--- src/rtl/cpu_pkg.sv ---
// Shared CPU definitions: fetch FSM states, instruction/offset widths, PC step.
package cpu_pkg;

   typedef enum logic [1:0] {
      IDLE,
      FETCH,
      HOLD
   } fetch_state_t;

   localparam int unsigned INSTR_W   = 32;
   localparam int unsigned BR_OFF_W  = 26;
   localparam int unsigned CBR_OFF_W = 19;
   localparam int unsigned PC_INCR   = 4;

endpackage

--- src/rtl/instruction_fetch_unit_if.sv ---
// Fetch unit bus bundle: instruction memory req/ack, decoder valid/ready with
// branch resolution, fetch enable and the retired-instruction counter.
interface instruction_fetch_unit_if
   import cpu_pkg::*;
#(
   parameter int unsigned PC_W  = 64,
   parameter int unsigned CNT_W = 32
) ();

   logic                 fetch_en;
   logic                 imem_req;
   logic [PC_W-1:0]      imem_addr;
   logic                 imem_ack;
   logic [INSTR_W-1:0]   imem_rdata;
   logic [INSTR_W-1:0]   instruction;
   logic                 instr_valid;
   logic                 instr_ready;
   logic [PC_W-1:0]      pc_out;
   logic                 BrTaken;
   logic                 UnCondBr;
   logic [BR_OFF_W-1:0]  BR_addr;
   logic [CBR_OFF_W-1:0] COND_BR_addr;
   logic [CNT_W-1:0]     instr_count;

   // Fetch unit side.
   modport master (
      input  fetch_en,
      output imem_req,
      output imem_addr,
      input  imem_ack,
      input  imem_rdata,
      output instruction,
      output instr_valid,
      input  instr_ready,
      output pc_out,
      input  BrTaken,
      input  UnCondBr,
      input  BR_addr,
      input  COND_BR_addr,
      output instr_count
   );

   // Memory / decoder side.
   modport slave (
      output fetch_en,
      input  imem_req,
      input  imem_addr,
      output imem_ack,
      output imem_rdata,
      input  instruction,
      input  instr_valid,
      output instr_ready,
      input  pc_out,
      output BrTaken,
      output UnCondBr,
      output BR_addr,
      output COND_BR_addr,
      input  instr_count
   );

endinterface

--- src/rtl/branch_target_calc.sv ---
// Next-PC computation: sequential step or PC-relative branch by a signed word
// offset. Purely combinational so the pipelined core can reuse it.
module branch_target_calc
   import cpu_pkg::*;
#(
   parameter int unsigned PC_W = 64
) (
   input  logic [PC_W-1:0]      pc,
   input  logic                 UnCondBr,
   input  logic [BR_OFF_W-1:0]  BR_addr,
   input  logic [CBR_OFF_W-1:0] COND_BR_addr,
   input  logic                 BrTaken,
   output logic [PC_W-1:0]      next_pc
);

   logic [PC_W-1:0] br_off;
   logic [PC_W-1:0] cbr_off;
   logic [PC_W-1:0] offset;

   // Sign-extend the selected word offset to a byte offset; sums wrap silently.
   always_comb begin
      br_off  = {{(PC_W-BR_OFF_W){BR_addr[BR_OFF_W-1]}}, BR_addr} << 2;
      cbr_off = {{(PC_W-CBR_OFF_W){COND_BR_addr[CBR_OFF_W-1]}}, COND_BR_addr} << 2;
      offset  = UnCondBr ? br_off : cbr_off;
      next_pc = BrTaken ? (pc + offset) : (pc + PC_W'(PC_INCR));
   end

endmodule

--- src/rtl/instruction_fetch_unit.sv ---
// Instruction fetch unit: owns the PC, fetches one word at a time over req/ack,
// holds it for the decoder and steps the PC when the decoder consumes it.
module instruction_fetch_unit
   import cpu_pkg::*;
#(
   parameter int unsigned     PC_W     = 64,
   parameter logic [PC_W-1:0] RESET_PC = '0,
   parameter int unsigned     CNT_W    = 32
) (
   input logic                      clk,
   input logic                      reset_n,
   instruction_fetch_unit_if.master bus
);

   fetch_state_t       state_q, state_d;
   logic [PC_W-1:0]    pc_q, pc_d;
   logic [INSTR_W-1:0] instr_q, instr_d;
   logic [CNT_W-1:0]   cnt_q, cnt_d;
   logic               req_q, req_d;
   logic               valid_q, valid_d;
   logic [PC_W-1:0]    next_pc;

   branch_target_calc #(
      .PC_W (PC_W)
   ) u_branch_target_calc (
      .pc           (pc_q),
      .UnCondBr     (bus.UnCondBr),
      .BR_addr      (bus.BR_addr),
      .COND_BR_addr (bus.COND_BR_addr),
      .BrTaken      (bus.BrTaken),
      .next_pc      (next_pc)
   );

   // Next-state logic; req/valid are computed here so they leave as flops.
   always_comb begin
      state_d = state_q;
      pc_d    = pc_q;
      instr_d = instr_q;
      cnt_d   = cnt_q;
      req_d   = req_q;
      valid_d = valid_q;
      case (state_q)
         IDLE: begin
            if (bus.fetch_en) begin
               state_d = FETCH;
               req_d   = 1'b1;
            end
         end
         FETCH: begin
            // fetch_en is not looked at: an issued request always completes.
            if (bus.imem_ack) begin
               instr_d = bus.imem_rdata;
               state_d = HOLD;
               req_d   = 1'b0;
               valid_d = 1'b1;
            end
         end
         HOLD: begin
            // valid_q is always set in HOLD, so ready alone marks a consume.
            if (bus.instr_ready) begin
               pc_d    = next_pc;
               cnt_d   = cnt_q + CNT_W'(1);
               valid_d = 1'b0;
               if (bus.fetch_en) begin
                  state_d = FETCH;
                  req_d   = 1'b1;
               end else begin
                  state_d = IDLE;
               end
            end
         end
         default: begin
            state_d = IDLE;
            req_d   = 1'b0;
            valid_d = 1'b0;
         end
      endcase
   end

   // State registers; reset abandons any outstanding request.
   always_ff @(posedge clk or negedge reset_n) begin
      if (!reset_n) begin
         state_q <= IDLE;
         pc_q    <= RESET_PC;
         instr_q <= '0;
         cnt_q   <= '0;
         req_q   <= 1'b0;
         valid_q <= 1'b0;
      end else begin
         state_q <= state_d;
         pc_q    <= pc_d;
         instr_q <= instr_d;
         cnt_q   <= cnt_d;
         req_q   <= req_d;
         valid_q <= valid_d;
      end
   end

   assign bus.imem_req    = req_q;
   assign bus.imem_addr   = pc_q;
   assign bus.instruction = instr_q;
   assign bus.instr_valid = valid_q;
   assign bus.pc_out      = pc_q;
   assign bus.instr_count = cnt_q;

endmodule

--- src/flat_wrapper.sv ---
// flat-port wrapper written by rule: the top's interface ports become plain ports
module instruction_fetch_unit_flat import cpu_pkg::*;
#(
   parameter int unsigned     PC_W     = 64,
   parameter logic [PC_W-1:0] RESET_PC = '0,
   parameter int unsigned     CNT_W    = 32
)
  (clk, reset_n, bus_fetch_en, bus_imem_req, bus_imem_addr, bus_imem_ack, bus_imem_rdata, bus_instruction, bus_instr_valid, bus_instr_ready, bus_pc_out, bus_BrTaken, bus_UnCondBr, bus_BR_addr, bus_COND_BR_addr, bus_instr_count);
  instruction_fetch_unit_if #(.PC_W(PC_W), .CNT_W(CNT_W)) bus_i ();
  input logic clk;
  input logic reset_n;
  input wire logic [$bits(bus_i.fetch_en)-1:0] bus_fetch_en;
  output wire logic [$bits(bus_i.imem_req)-1:0] bus_imem_req;
  output wire logic [$bits(bus_i.imem_addr)-1:0] bus_imem_addr;
  input wire logic [$bits(bus_i.imem_ack)-1:0] bus_imem_ack;
  input wire logic [$bits(bus_i.imem_rdata)-1:0] bus_imem_rdata;
  output wire logic [$bits(bus_i.instruction)-1:0] bus_instruction;
  output wire logic [$bits(bus_i.instr_valid)-1:0] bus_instr_valid;
  input wire logic [$bits(bus_i.instr_ready)-1:0] bus_instr_ready;
  output wire logic [$bits(bus_i.pc_out)-1:0] bus_pc_out;
  input wire logic [$bits(bus_i.BrTaken)-1:0] bus_BrTaken;
  input wire logic [$bits(bus_i.UnCondBr)-1:0] bus_UnCondBr;
  input wire logic [$bits(bus_i.BR_addr)-1:0] bus_BR_addr;
  input wire logic [$bits(bus_i.COND_BR_addr)-1:0] bus_COND_BR_addr;
  output wire logic [$bits(bus_i.instr_count)-1:0] bus_instr_count;
  assign bus_i.fetch_en = bus_fetch_en;
  assign bus_imem_req = bus_i.imem_req;
  assign bus_imem_addr = bus_i.imem_addr;
  assign bus_i.imem_ack = bus_imem_ack;
  assign bus_i.imem_rdata = bus_imem_rdata;
  assign bus_instruction = bus_i.instruction;
  assign bus_instr_valid = bus_i.instr_valid;
  assign bus_i.instr_ready = bus_instr_ready;
  assign bus_pc_out = bus_i.pc_out;
  assign bus_i.BrTaken = bus_BrTaken;
  assign bus_i.UnCondBr = bus_UnCondBr;
  assign bus_i.BR_addr = bus_BR_addr;
  assign bus_i.COND_BR_addr = bus_COND_BR_addr;
  assign bus_instr_count = bus_i.instr_count;
  instruction_fetch_unit #(.PC_W(PC_W), .RESET_PC(RESET_PC), .CNT_W(CNT_W)) u_core (.clk(clk), .reset_n(reset_n), .bus(bus_i));
endmodule
--- config.mk ---
export PLATFORM = asap7
export DESIGN_NAME = instruction_fetch_unit_flat
export DESIGN_NICKNAME = d
export VERILOG_FILES = /design/src/rtl/cpu_pkg.sv /design/src/rtl/instruction_fetch_unit_if.sv /design/src/rtl/branch_target_calc.sv /design/src/rtl/instruction_fetch_unit.sv /design/src/flat_wrapper.sv
export SDC_FILE = /design/constraint.sdc
export NUM_CORES = 1
export LEC_CHECK = 0
export BUFFER_PORTS_ARGS = -buffer_cell BUFx2_ASAP7_75t_R
export CORE_MARGIN = 1.5
export CORE_UTILIZATION = 45
export CORNER = WC
export DETAILED_ROUTE_END_ITERATION = 8
export GPL_ROUTABILITY_DRIVEN = 0
export PLACE_DENSITY_LB_ADDON = 0.08
export SLEW_MARGIN = 20
export SYNTH_ARGS = -nofsm -noshare
export SYNTH_HDL_FRONTEND = slang
export SYNTH_SLANG_ARGS = --single-unit
--- constraint.sdc ---
# times in ps, capacitances in fF
create_clock -name clk -period 1080 [get_ports clk]
set_clock_uncertainty 15 [all_clocks]
set_input_delay 324 -clock clk [delete_from_list [all_inputs] [get_ports clk]]
set_output_delay 324 -clock clk [all_outputs]
set_load 2 [all_outputs]
==> results of run 1 <==
## through the flow
| step | hold WS (ps) | total power (uW) | instance area [sq um] | std cells |
|---|---|---|---|---|
| global route | 87.5 | 819 | 192 | 1807 |
| detailed placement | 80.2 | 673 | 186 | 1774 |
| floorplan | 71.0 | 573 | 168 | 1448 |
| CTS | 80.1 | 790 | 191 | 1805 |
| finish | 80.8 | 786 | 192 | 1807 |
| global placement | 78.6 | 671 | 186 | 1774 |
## synthesized netlist by cell type (all sizes together)
cell type	number
OA33	1
TIEHI	1
AND5	6
AO32	32
OAI22	2
AO222	2
AO211	4
AO21	169
AND3	61
TIELO	1
OA31	2
BUF	128
AO33	1
AOI21	29
AO221	7
XNOR2	108
DFFASRHQN	130
AND4	60
OR3	26
FA	1
MAJ	3
AOI211	3
OA22	1
NAND3	14
OAI21	23
OR2	10
AOI22	7
NAND2	48
OA21	31
NOR2	63
AO31	1
INV	155
OR4	15
AND2	133
XOR2	11
OR5	7
OA211	12
AO22	7
AOI221	1
## worst max-delay path: cells and delay by family
kind	cells	cell delay [ps]
buffers and inverters	3	124
and+or+nand+nor	7	349
AOI/OAI and AO/OA	4	224
## flip-flops by register name (all words and copies together) (netlist names)
register / cells
u_core.state_q: 2
u_core.bus.imem_addr: 62
u_core.bus.imem_req: 1
u_core.bus.instruction: 32
u_core.bus.instr_count: 32
u_core.bus.instr_valid: 1
## kinds of logic (layout without fill, tap and decap cells)
logic type,count (synthesis),after routing,synth area share [%]
buf+inv,283,504,9.96
compound gates,335,335,21.9
fa+ha+maj,4,4,0.369
flops,130,130,30.4
simple gates,443,443,25.5
xor+xnor,119,119,11.8
other cells,2,134,0.0540
## worst max path at each step
stage	from	end	slack, ps	cells past startpoint
2_1_floorplan	bus_BrTaken	u_core.bus.imem_addr[52]	3	17
3_3_place_gp	bus_UnCondBr	u_core.bus.imem_addr[51]	15	14
3_5_place_dp	bus_UnCondBr	u_core.bus.imem_addr[51]	9	14
4_1_cts	bus_UnCondBr	u_core.bus.imem_addr[51]	136	14
5_1_grt	bus_UnCondBr	u_core.bus.imem_addr[51]	112	14
6_report	bus_UnCondBr	u_core.bus.imem_addr[51]	126	14
## area by class of cell
| class | count | area (sq um) |
|---|---|---|
| clock inverters | 10 | 0.919 |
| flip-flops and latches | 130 | 49.3 |
| fillers | 2057 | 161 |
| tie cells | 134 | 5.86 |
| repair buffers | 318 | 24.3 |
| inverters | 155 | 6.79 |
| multi-input cells | 901 | 96.5 |
| well taps | 138 | 4.02 |
| clock buffers | 21 | 4.10 |
## cells in the final DEF (no fill, tap or decap), drive strengths merged, types with 60 or more instances in the layout
cell type,Yosys,final
BUF,128,339
NOR2,63,63
AND4,60,60
XNOR2,108,108
DFFASRHQN,130,130
INV,155,165
AND2,133,133
TIEHI,1,130
AO21,169,169
AND3,61,61
## per-layer routing
metal  track usage [%]  wire length (um)  vias up  share of wire [%]
M7                   0                 0        -                  0
M6                   0                 0        0                  0
M5                2.77               159        0                3.6
M4                3.00               418      198                9.5
M3                21.0              2100      896                 48
M2                25.0              1720     7501                 39
M1                   -                 -     4976                  -
## report_power, final
group / leakage [uW] / switching [uW] / internal (uW)
combinational: 1.63 / 227 / 220
clock: 0.0989 / 49.5 / 65.3
sequential: 0.320 / 54.0 / 168
total: 2.05 / 331 / 453
==> reports/qor.yml, run 1 <==
port_buffers: 273
crit_chain: "BUFx2 -> INVx1 -> BUFx2 -> AO21x1 -> AO21x1 -> AND4x1 -> AND4x1 -> AND4x1 -> OR3x1 -> AO221x1 -> AO21x1 -> AND3x1 -> OR5x1 -> AND4x1"
wl_per_cell_um: 2.43
ys_ff_latch: 130
ctsHoldBuffers: 0
critical_path_required_ps: 1152
drv_slew: 0
postLayoutCoreUtil_pct: 54.3
grt_pass1_vias: 11900
vias_per_cell: 7.51
startpoint_type: "primary input"
overflow: 0
vias: 13600
cap_violations: 0
hold_viol: 0
cp_slowest_cell: "AO221x1"
drt_pass1_iterations: 4
pre_cts_ws_ps: 8.98
num_rows: 69
antenna_cells: 0
min_path_type: "flop to flop"
start_util_pct: 45.9
cts_setup_buffers: 0
drc: 0
fp.dieH_um: 22.0
ys.warnings.count: 1
clkLatencyLatePin_ps: 127
r2r-start: "u_core.state_q[0]"
yosysTopAreaCell: "DFFASRHQNx1"
ios: 278
power.leakage_uw: 2.05
crit_path_frequent_cell: "AND4x1"
synthCells: 1316
netlist_top_cells_area: "DFFASRHQNx1 30%, XNOR2x2 11%, AO21x1 9.1%, AND2x2 7.2%, BUFx2 5.7%"
wirelength_mm: 4.39
crit_arrival_ps: 1026
postLayoutSetupSlackWorst_ps: 126
die_area_sq_um: 483
root_buffer: "BUFx4"
fmax_mhz: 1050
final_layout_size_suffix_gt1_share_pct: 40.1
rsz0062_at_grt: "no"
syn_area_per_cell_sq_um: 0.123
r2r-end: "u_core.bus.instr_count[31]"
dr.first_iter.drc_count: 290
htreeDepth: 4
fin_crit_ps: 954
min_path_cells: 1
post-dp-hpwl_mm: 3.48
final_net_count: 1742
clkTransAtPathRegs_ps: 23
r2r_setup_slack_ps: 247
critical_path.max_fanout: 12
area_growth_pct: 18.4
min_period_over_period_pct: 88.4
slew_headroom_pct: 28.4
fin_tns_setup_ps: 0
yosysTopAreaCellShare_pct: 30.4
min_from: "u_core.bus.instr_count[30]"
cts.sinks: 130
max_stage_delay_ps: 71
seq_area_frac_synth_pct: 30.4
grt.total_usage_pct: 10.6
grt_pass1_wl_mm: 6.59
synth_area_sq_um: 162
worst_slew_pin_slew_ps: 229
die_w_um: 22.0
cts_buffer_depth: 2
status: "complete, no violations"
hold_end: "u_core.bus.instr_count[30]"
setup_viol: 0
numCtsBuffers: 17
peakVddDrop_v: 0.00117
postRouteAntennaNets: 0
yosysUniqueCellTypes: 41
post_cts_resize_count: 0
cts_tree: "done"
end_kind: "flop"
r2r_cells: 11
power.density_nw_per_um2: 4100
core_sq_um: 353
grt_max_degree: 67
crit_type: "primary input to flop"
Power figures use the tool's default switching activity.
==> run 2: changes to the inputs <==
SYNTH_HIERARCHICAL = 1   (was unset)
SYNTH_MINIMUM_KEEP_SIZE = 0   (was unset)
==> run 2 against run 1 <==
Via count is 3.3% higher. Non-clock buffer count decreased by 19. Final area increased by 4.3%. Global-route usage is essentially flat. Combinational power increased by 13%. Sequential power shrank 20%. Clock power barely moved. Flip-flop and latch count rose by 2. Worst hold slack improved by 6.6 ps. Largest cell class unchanged.
==> reports/qor.yml, run 2 <==
status: "complete, no violations"
cp_slowest_cell: "XNOR2x2"
port_buffers: 277  # +1.5%
grt_use_m4_pct: 3.57  # +0.57 points
yosysTopAreaCell: "DFFASRHQNx1"
overflow: 0  # unchanged
dpl_cell_area_sq_um: 195  # +4.7%
htreeDepth: 4  # unchanged
max_stage_delay_ps: 72  # about the same
power.density_nw_per_um2: 4000  # -2.4%
slew_headroom_pct: 21.9  # -6.6 points
min_period_over_period_pct: 88.3  # about the same
die_area_sq_um: 512  # +6.0%
cts_buffer_depth: 2  # unchanged
startpoint_type: "primary input"
p_clk_share_pct: 14.6  # about the same
cts.sinks: 132  # +1.5%
top_usage_layer: "M2"
nFillCells: 2167  # +5.3%
ys.warnings.count: 34  # +33
cts_setup_buffers: 0  # unchanged
r2r_setup_slack_ps: 324  # +77 ps
drv_slew: 0  # unchanged
p_switching_uw: 334  # +0.97%
synth_flop_cell: "DFFASRHQNx1"
final_layout_size_suffix_gt1_share_pct: 41.3  # +1.2 points
mostFrequentLayoutCells: "286 x BUFx2, 223 x AO21x1, 181 x INVx1, 164 x AND2x2"
min_path_cells: 2  # +1
vias_per_cell: 7.44  # -0.91%
grt_pass1_wl_mm: 6.93  # +5.3%
wirelength_mm: 4.58  # +4.4%
wl_per_cell_um: 2.43  # +0.13%
final_net_count: 1813  # +4.1%
critical_path.max_fanout: 22  # +10
use_m2_pct: 24.8  # -0.28 points
setup_viol: 0  # unchanged
numCtsBuffers: 17  # unchanged
fin_tns_setup_ps: 0  # unchanged
die_w_um: 22.6  # +3.0%
rsz0062_at_grt: "no"
setup.worst_path.start: "bus_UnCondBr"
critical_path_required_ps: 1153  # about the same
postRouteAntennaNets: 0  # unchanged
crit_type: "primary input to flop"
vias: 14000  # +3.3%
grt.total_usage_pct: 10.6  # -0.041 points
combPwrFrac_pct: 63.3  # +6.2 points
start_util_pct: 45.5  # -0.40 points
seq_area_frac_synth_pct: 28.9  # -1.5 points
cap_violations: 0  # unchanged
synthCells: 1418  # +7.8%
end_kind: "flop"
syn_area_per_cell_sq_um: 0.122  # -0.72%
crit_arrival_ps: 1027  # about the same
yosysUniqueCellTypes: 43  # +4.9%
swShare_pct: 41.7  # -0.34 points
seq_power_share_pct: 22.2  # -6.1 points
internal-power_uw: 464  # +2.4%
grt_max_degree: 96  # +43%
netlist_top_cells_area: "DFFASRHQNx1 29%, AO21x1 11%, XNOR2x2 8.4%, AND2x2 8.3%, BUFx2 5.4%"
num_rows: 72  # +4.3%
grtUsagem3_pct: 20.8  # -0.15 points
fp.dieH_um: 22.6  # +3.0%
yosysMostFrequentCell: "AO21x1"
min_path_type: "flop to flop"
drt_pass1_iterations: 5  # +1
synth.top_cells.by_count: "223 x AO21x1, 181 x INVx1, 164 x AND2x2"
drc: 0  # unchanged
r2r_cells: 13  # +2
yosysTopAreaCellShare_pct: 28.9  # -1.5 points
synth-async-reset-ratio_pct: 100  # unchanged
worst_slew_pin_slew_ps: 250  # +21.0 ps
post-dp-hpwl_mm: 3.54  # +1.6%
grt_pass1_vias: 12500  # +5.5%
synth_area_sq_um: 173  # +7.0%
final_common_cell: "BUFx2"
instances_no_fill: 1884  # +4.3%
antenna_cells: 0  # unchanged
crit_path_frequent_cell: "AO21x1"
ctsHoldBuffers: 0  # unchanged
peakVddDrop_v: 0.00150  # +28%
hold_viol: 0  # unchanged
r2r-start: "u_core/bus.imem_addr[2]"
dp.cells: 1853  # +4.5%
ys_ff_latch: 132  # +1.5%
dr.first_iter.drc_count: 375  # +29%
fin_crit_ps: 954  # -0.852 ps
clkLatencyLatePin_ps: 131  # +3 ps
root_buffer: "BUFx4"
largest_reg_flops: 64  # +3.2%
power.leakage_uw: 2.25  # +9.7%
clkTransAtPathRegs_ps: 22  # about the same
fin_area_sq_um: 200  # +4.3%
crit_chain: "BUFx2 -> BUFx2 -> AND2x2 -> AO21x1 -> NAND2x1 -> BUFx6f -> XNOR2x2 -> AND4x1 -> AO32x1 -> OR3x1 -> AO21x1 -> OA211x2 -> XOR2x2 -> AND2x2 -> AO21x1"
cts_tree: "done"
fmax_mhz: 1050  # about the same
ios: 278  # unchanged
min_from: "u_core/bus.imem_req"
post_cts_resize_count: 0  # unchanged
area_growth_pct: 15.4
core_sq_um: 381  # +7.9%
-- run 2: changes by cell type in the layout (fill, tap and decap cells not counted), sizes merged, moves of 15 or more --
| cell | delta |
|---|---|
| AO21 | +54 |
| AND2 | +31 |
| AND4 | -31 |
| OR4 | +30 |
| AOI21 | -23 |
| INV | +23 |
| NAND2 | -23 |
| XOR2 | +21 |
| OAI21 | -20 |
| BUF | -15 |
| NOR2 | -15 |
-- run 2: final cells by class --
type | count | area, sq um | share of cell area, %
Clock buffer | 25 | 4.59 | 2.30
Tap cell | 144 | 4.20 | 2.10
Timing Repair Buffer | 299 | 22.4 | 11.2
Clock inverter | 6 | 0.510 | 0.255
Inverter | 182 | 8.00 | 4.00
Sequential cell | 132 | 50.0 | 25.0
Tie cell | 132 | 5.77 | 2.89
Multi-Input combinational cell | 964 | 104 | 52.2
-- run 2: worst paths after layout --
kind | endpoint
hold reg to reg | u_core/bus.imem_req
min in group asynchronous | u_core/bus.instruction[10]
setup reg to reg | u_core/bus.imem_addr[52]
hold / removal | u_core/bus.imem_req
setup / recovery | u_core/bus.imem_addr[60]
max in group asynchronous | u_core/bus.imem_addr[62]
-- run 2: logic make-up after synthesis --
family | share of synthesized area, %
compound gates | 22.1
simple gates | 24.5
xor+xnor | 12.4
buf+inv | 10.8
fa+ha+maj | 1.25
flops | 28.9
other cells | 0.0252
-- run 2: layer usage --
layer / wire length, um / vias to the layer above / part of all wire (%)
M7: 0 / - / 0
M4: 443 / 157 / 9.7
M6: 0 / 0 / 0
M3: 2170 / 885 / 47
M1: - / 5252 / -
M2: 1830 / 7725 / 40
M5: 145 / 2 / 3.2
-- run 2: stage by stage --
step	power (uW)	setup WS, ps	hold slack (ps)	utilization [%]
floorplan	591	59.9	89.6	-
global placement	685	18.8	85.3	51.1
detailed placement	687	10.1	87.8	51.1
CTS	805	140	88.0	52.5
global route	836	117	94.1	52.5
finish	800	126	87.4	52.5
-- run 2: critical path, delay by kind of cell --
family | cells | cell delay [ps]
AOI/OAI and AO/OA | 5 | 211
xor gates and xnor gates | 2 | 123
buffers and inverters | 3 | 162
and+or+nand+nor | 5 | 191
-- run 2: power groups by stage --
stage / clock, uW / sequential [uW] / combinational, uW
floorplan: 0 / 177 / 414
global placement: 0 / 179 / 505
detailed placement: 0 / 180 / 507
CTS: 119 / 178 / 509
global route: 122 / 180 / 533
finish: 117 / 178 / 506
==> run 3: changes to the inputs <==
CORE_ASPECT_RATIO = 1.5   (was unset)
==> run 3 against run 2 <==
Sequential power is essentially flat. Sequential share of layout area is 0.56 points lower. Clock power up 30%. Die area is 0.48% higher. Largest cell class unchanged.
==> reports/qor.yml, run 3 (same netlist as run 2, synthesis figures left out) <==
status: "complete, no violations"
die_w_um: 19.0  # -16%
final_net_count: 1828  # +0.83%
area_growth_pct: 18.1
postLayoutCoreUtil_pct: 53.9  # +1.4 points
cp-endpoint: "u_core/bus.imem_addr[60]"
ctsHoldBuffers: 0  # unchanged
antenna_cells: 0  # unchanged
largest_reg_flops: 64  # unchanged
setup_viol: 0  # unchanged
final_layout_size_suffix_gt1_share_pct: 41.9  # +0.53 points
rsz0062_at_grt: "no"
fin_area_sq_um: 205  # +2.3%
grt_max_degree: 71  # -26%
dr.first_iter.drc_count: 355  # -5.3%
drc: 0  # unchanged
instances_no_fill: 1932  # +2.5%
grt.total_usage_pct: 10.6  # -0.012 points
cap_violations: 0  # unchanged
cts_tree: "done"
vias: 13900  # -0.77%
fp.dieH_um: 27.0  # +19%
worst_slew_pin_slew_ps: 224  # -25.8 ps
startpoint_type: "primary input"
core_sq_um: 380  # -0.34%
cts_buffer_depth: 2  # unchanged
grt_pass1_wl_mm: 6.95  # +0.27%
wl_per_cell_um: 2.42  # -0.51%
critical_path.max_fanout: 20  # -9.1%
r2r-start: "u_core/bus.imem_addr[2]"
post-dp-hpwl_mm: 3.71  # +4.8%
crit_type: "primary input to flop"
fin_tns_setup_ps: 0  # unchanged
slew_headroom_pct: 29.9  # +8.0 points
r2r_setup_slack_ps: 347  # +23 ps
dp.cells: 1900  # +2.5%
end_kind: "flop"
fmax_mhz: 1040  # -1.3%
power.density_nw_per_um2: 4110  # +2.8%
post_cts_resize_count: 0  # unchanged
die_area_sq_um: 514  # +0.48%
fin_crit_ps: 966  # +12.2 ps
num_rows: 88  # +22%
dpl_cell_area_sq_um: 197  # +1.2%
peakVddDrop_v: 0.00257  # +71%
overflow: 0  # unchanged
r2r-end: "u_core/bus.imem_addr[60]"
crit_arrival_ps: 1020  # -7 ps
cts.sinks: 132  # unchanged
min_path_type: "flop to flop"
power.leakage_uw: 2.33  # +3.8%
critical_path_required_ps: 1134  # -19 ps
drt_pass1_iterations: 4  # -1
final_common_cell: "BUFx2"
htreeDepth: 4  # unchanged
setup.worst_path.start: "bus_UnCondBr"
clkLatencyLatePin_ps: 114  # -17 ps
wirelength_mm: 4.68  # +2.0%
numCtsBuffers: 17  # unchanged
clkTransAtPathRegs_ps: 19  # -3 ps
r2r_cells: 13  # unchanged
whs_ps: 84.9  # -2.50 ps
hold_viol: 0  # unchanged
ios: 278  # unchanged
root_buffer: "BUFx8"
port_buffers: 277  # unchanged
postRouteAntennaNets: 0  # unchanged
vias_per_cell: 7.20  # -3.2%
cts_setup_buffers: 0  # unchanged
start_util_pct: 45.6  # +0.15 points
mostFrequentLayoutCells: "300 x BUFx2, 223 x AO21x1, 181 x INVx1, 164 x AND2x2"
min_period_over_period_pct: 89.4  # +1.1 points
grt_pass1_vias: 12500  # -0.088%
drv_slew: 0  # unchanged
run 3: cell type report:
type / count / area, sq um
tap: 176 / 5.13
sequential: 132 / 50.0
tie: 132 / 5.77
multi-input combinational: 964 / 104
fill: 2226 / 175
clock buffer: 18 / 5.38
inverter: 182 / 8.00
timing repair buffer: 314 / 23.9
clock inverter: 14 / 1.91
run 3: worst min-delay path by stage:
stage,slack (ps),to,from,cells past startpoint
6_report,85,u_core/bus.instr_count[31],u_core/bus.instr_count[31],2
3_3_place_gp,85,u_core/bus.instr_count[31],u_core/bus.instr_count[31],2
5_1_grt,90,u_core/bus.instr_count[31],u_core/bus.instr_count[31],2
2_1_floorplan,90,u_core/bus.instr_count[31],u_core/bus.instr_count[30],2
3_5_place_dp,86,u_core/bus.instr_count[31],u_core/bus.instr_count[31],2
4_1_cts,86,u_core/bus.instr_count[31],u_core/bus.instr_count[31],2
run 3: per-stage QoR:
step / setup WS, ps / power, uW
final: 114 / 842
after global placement: 15.8 / 690
after CTS: 120 / 846
after floorplan: 59.9 / 591
after detailed placement: 8.93 / 692
after global routing: 100 / 875
run 3: power by group:
group          total (uW)  switching (uW)  internal (uW)  leakage [uW]
Combinational         511             271            238          1.90
Clock                 152            61.5           90.3         0.143
Sequential            178            19.6            158         0.291
Total                 842             352            487          2.33
run 3: per-layer routing:
metal | track usage (%) | vias to the layer above | wire length, um
M1 | - | 5283 | -
M2 | 21.6 | 7677 | 1690
M3 | 23.5 | 820 | 2460
M4 | 3.08 | 133 | 379
M5 | 2.86 | 0 | 146
M6 | 0 | 0 | 0
M7 | 0 | - | 0
run 3: worst max-delay path: stages:
cell and delay [ps]:
BUFx2 49, BUFx2 62, AND2x2 44, AO21x1 50, NAND2x1 36, BUFx6f 53
XNOR2x2 72, AND4x1 31, AO32x1 50, OR3x1 44, AO21x1 33, OA211x2 57
XOR2x2 50, AND2x2 28, AO21x1 23
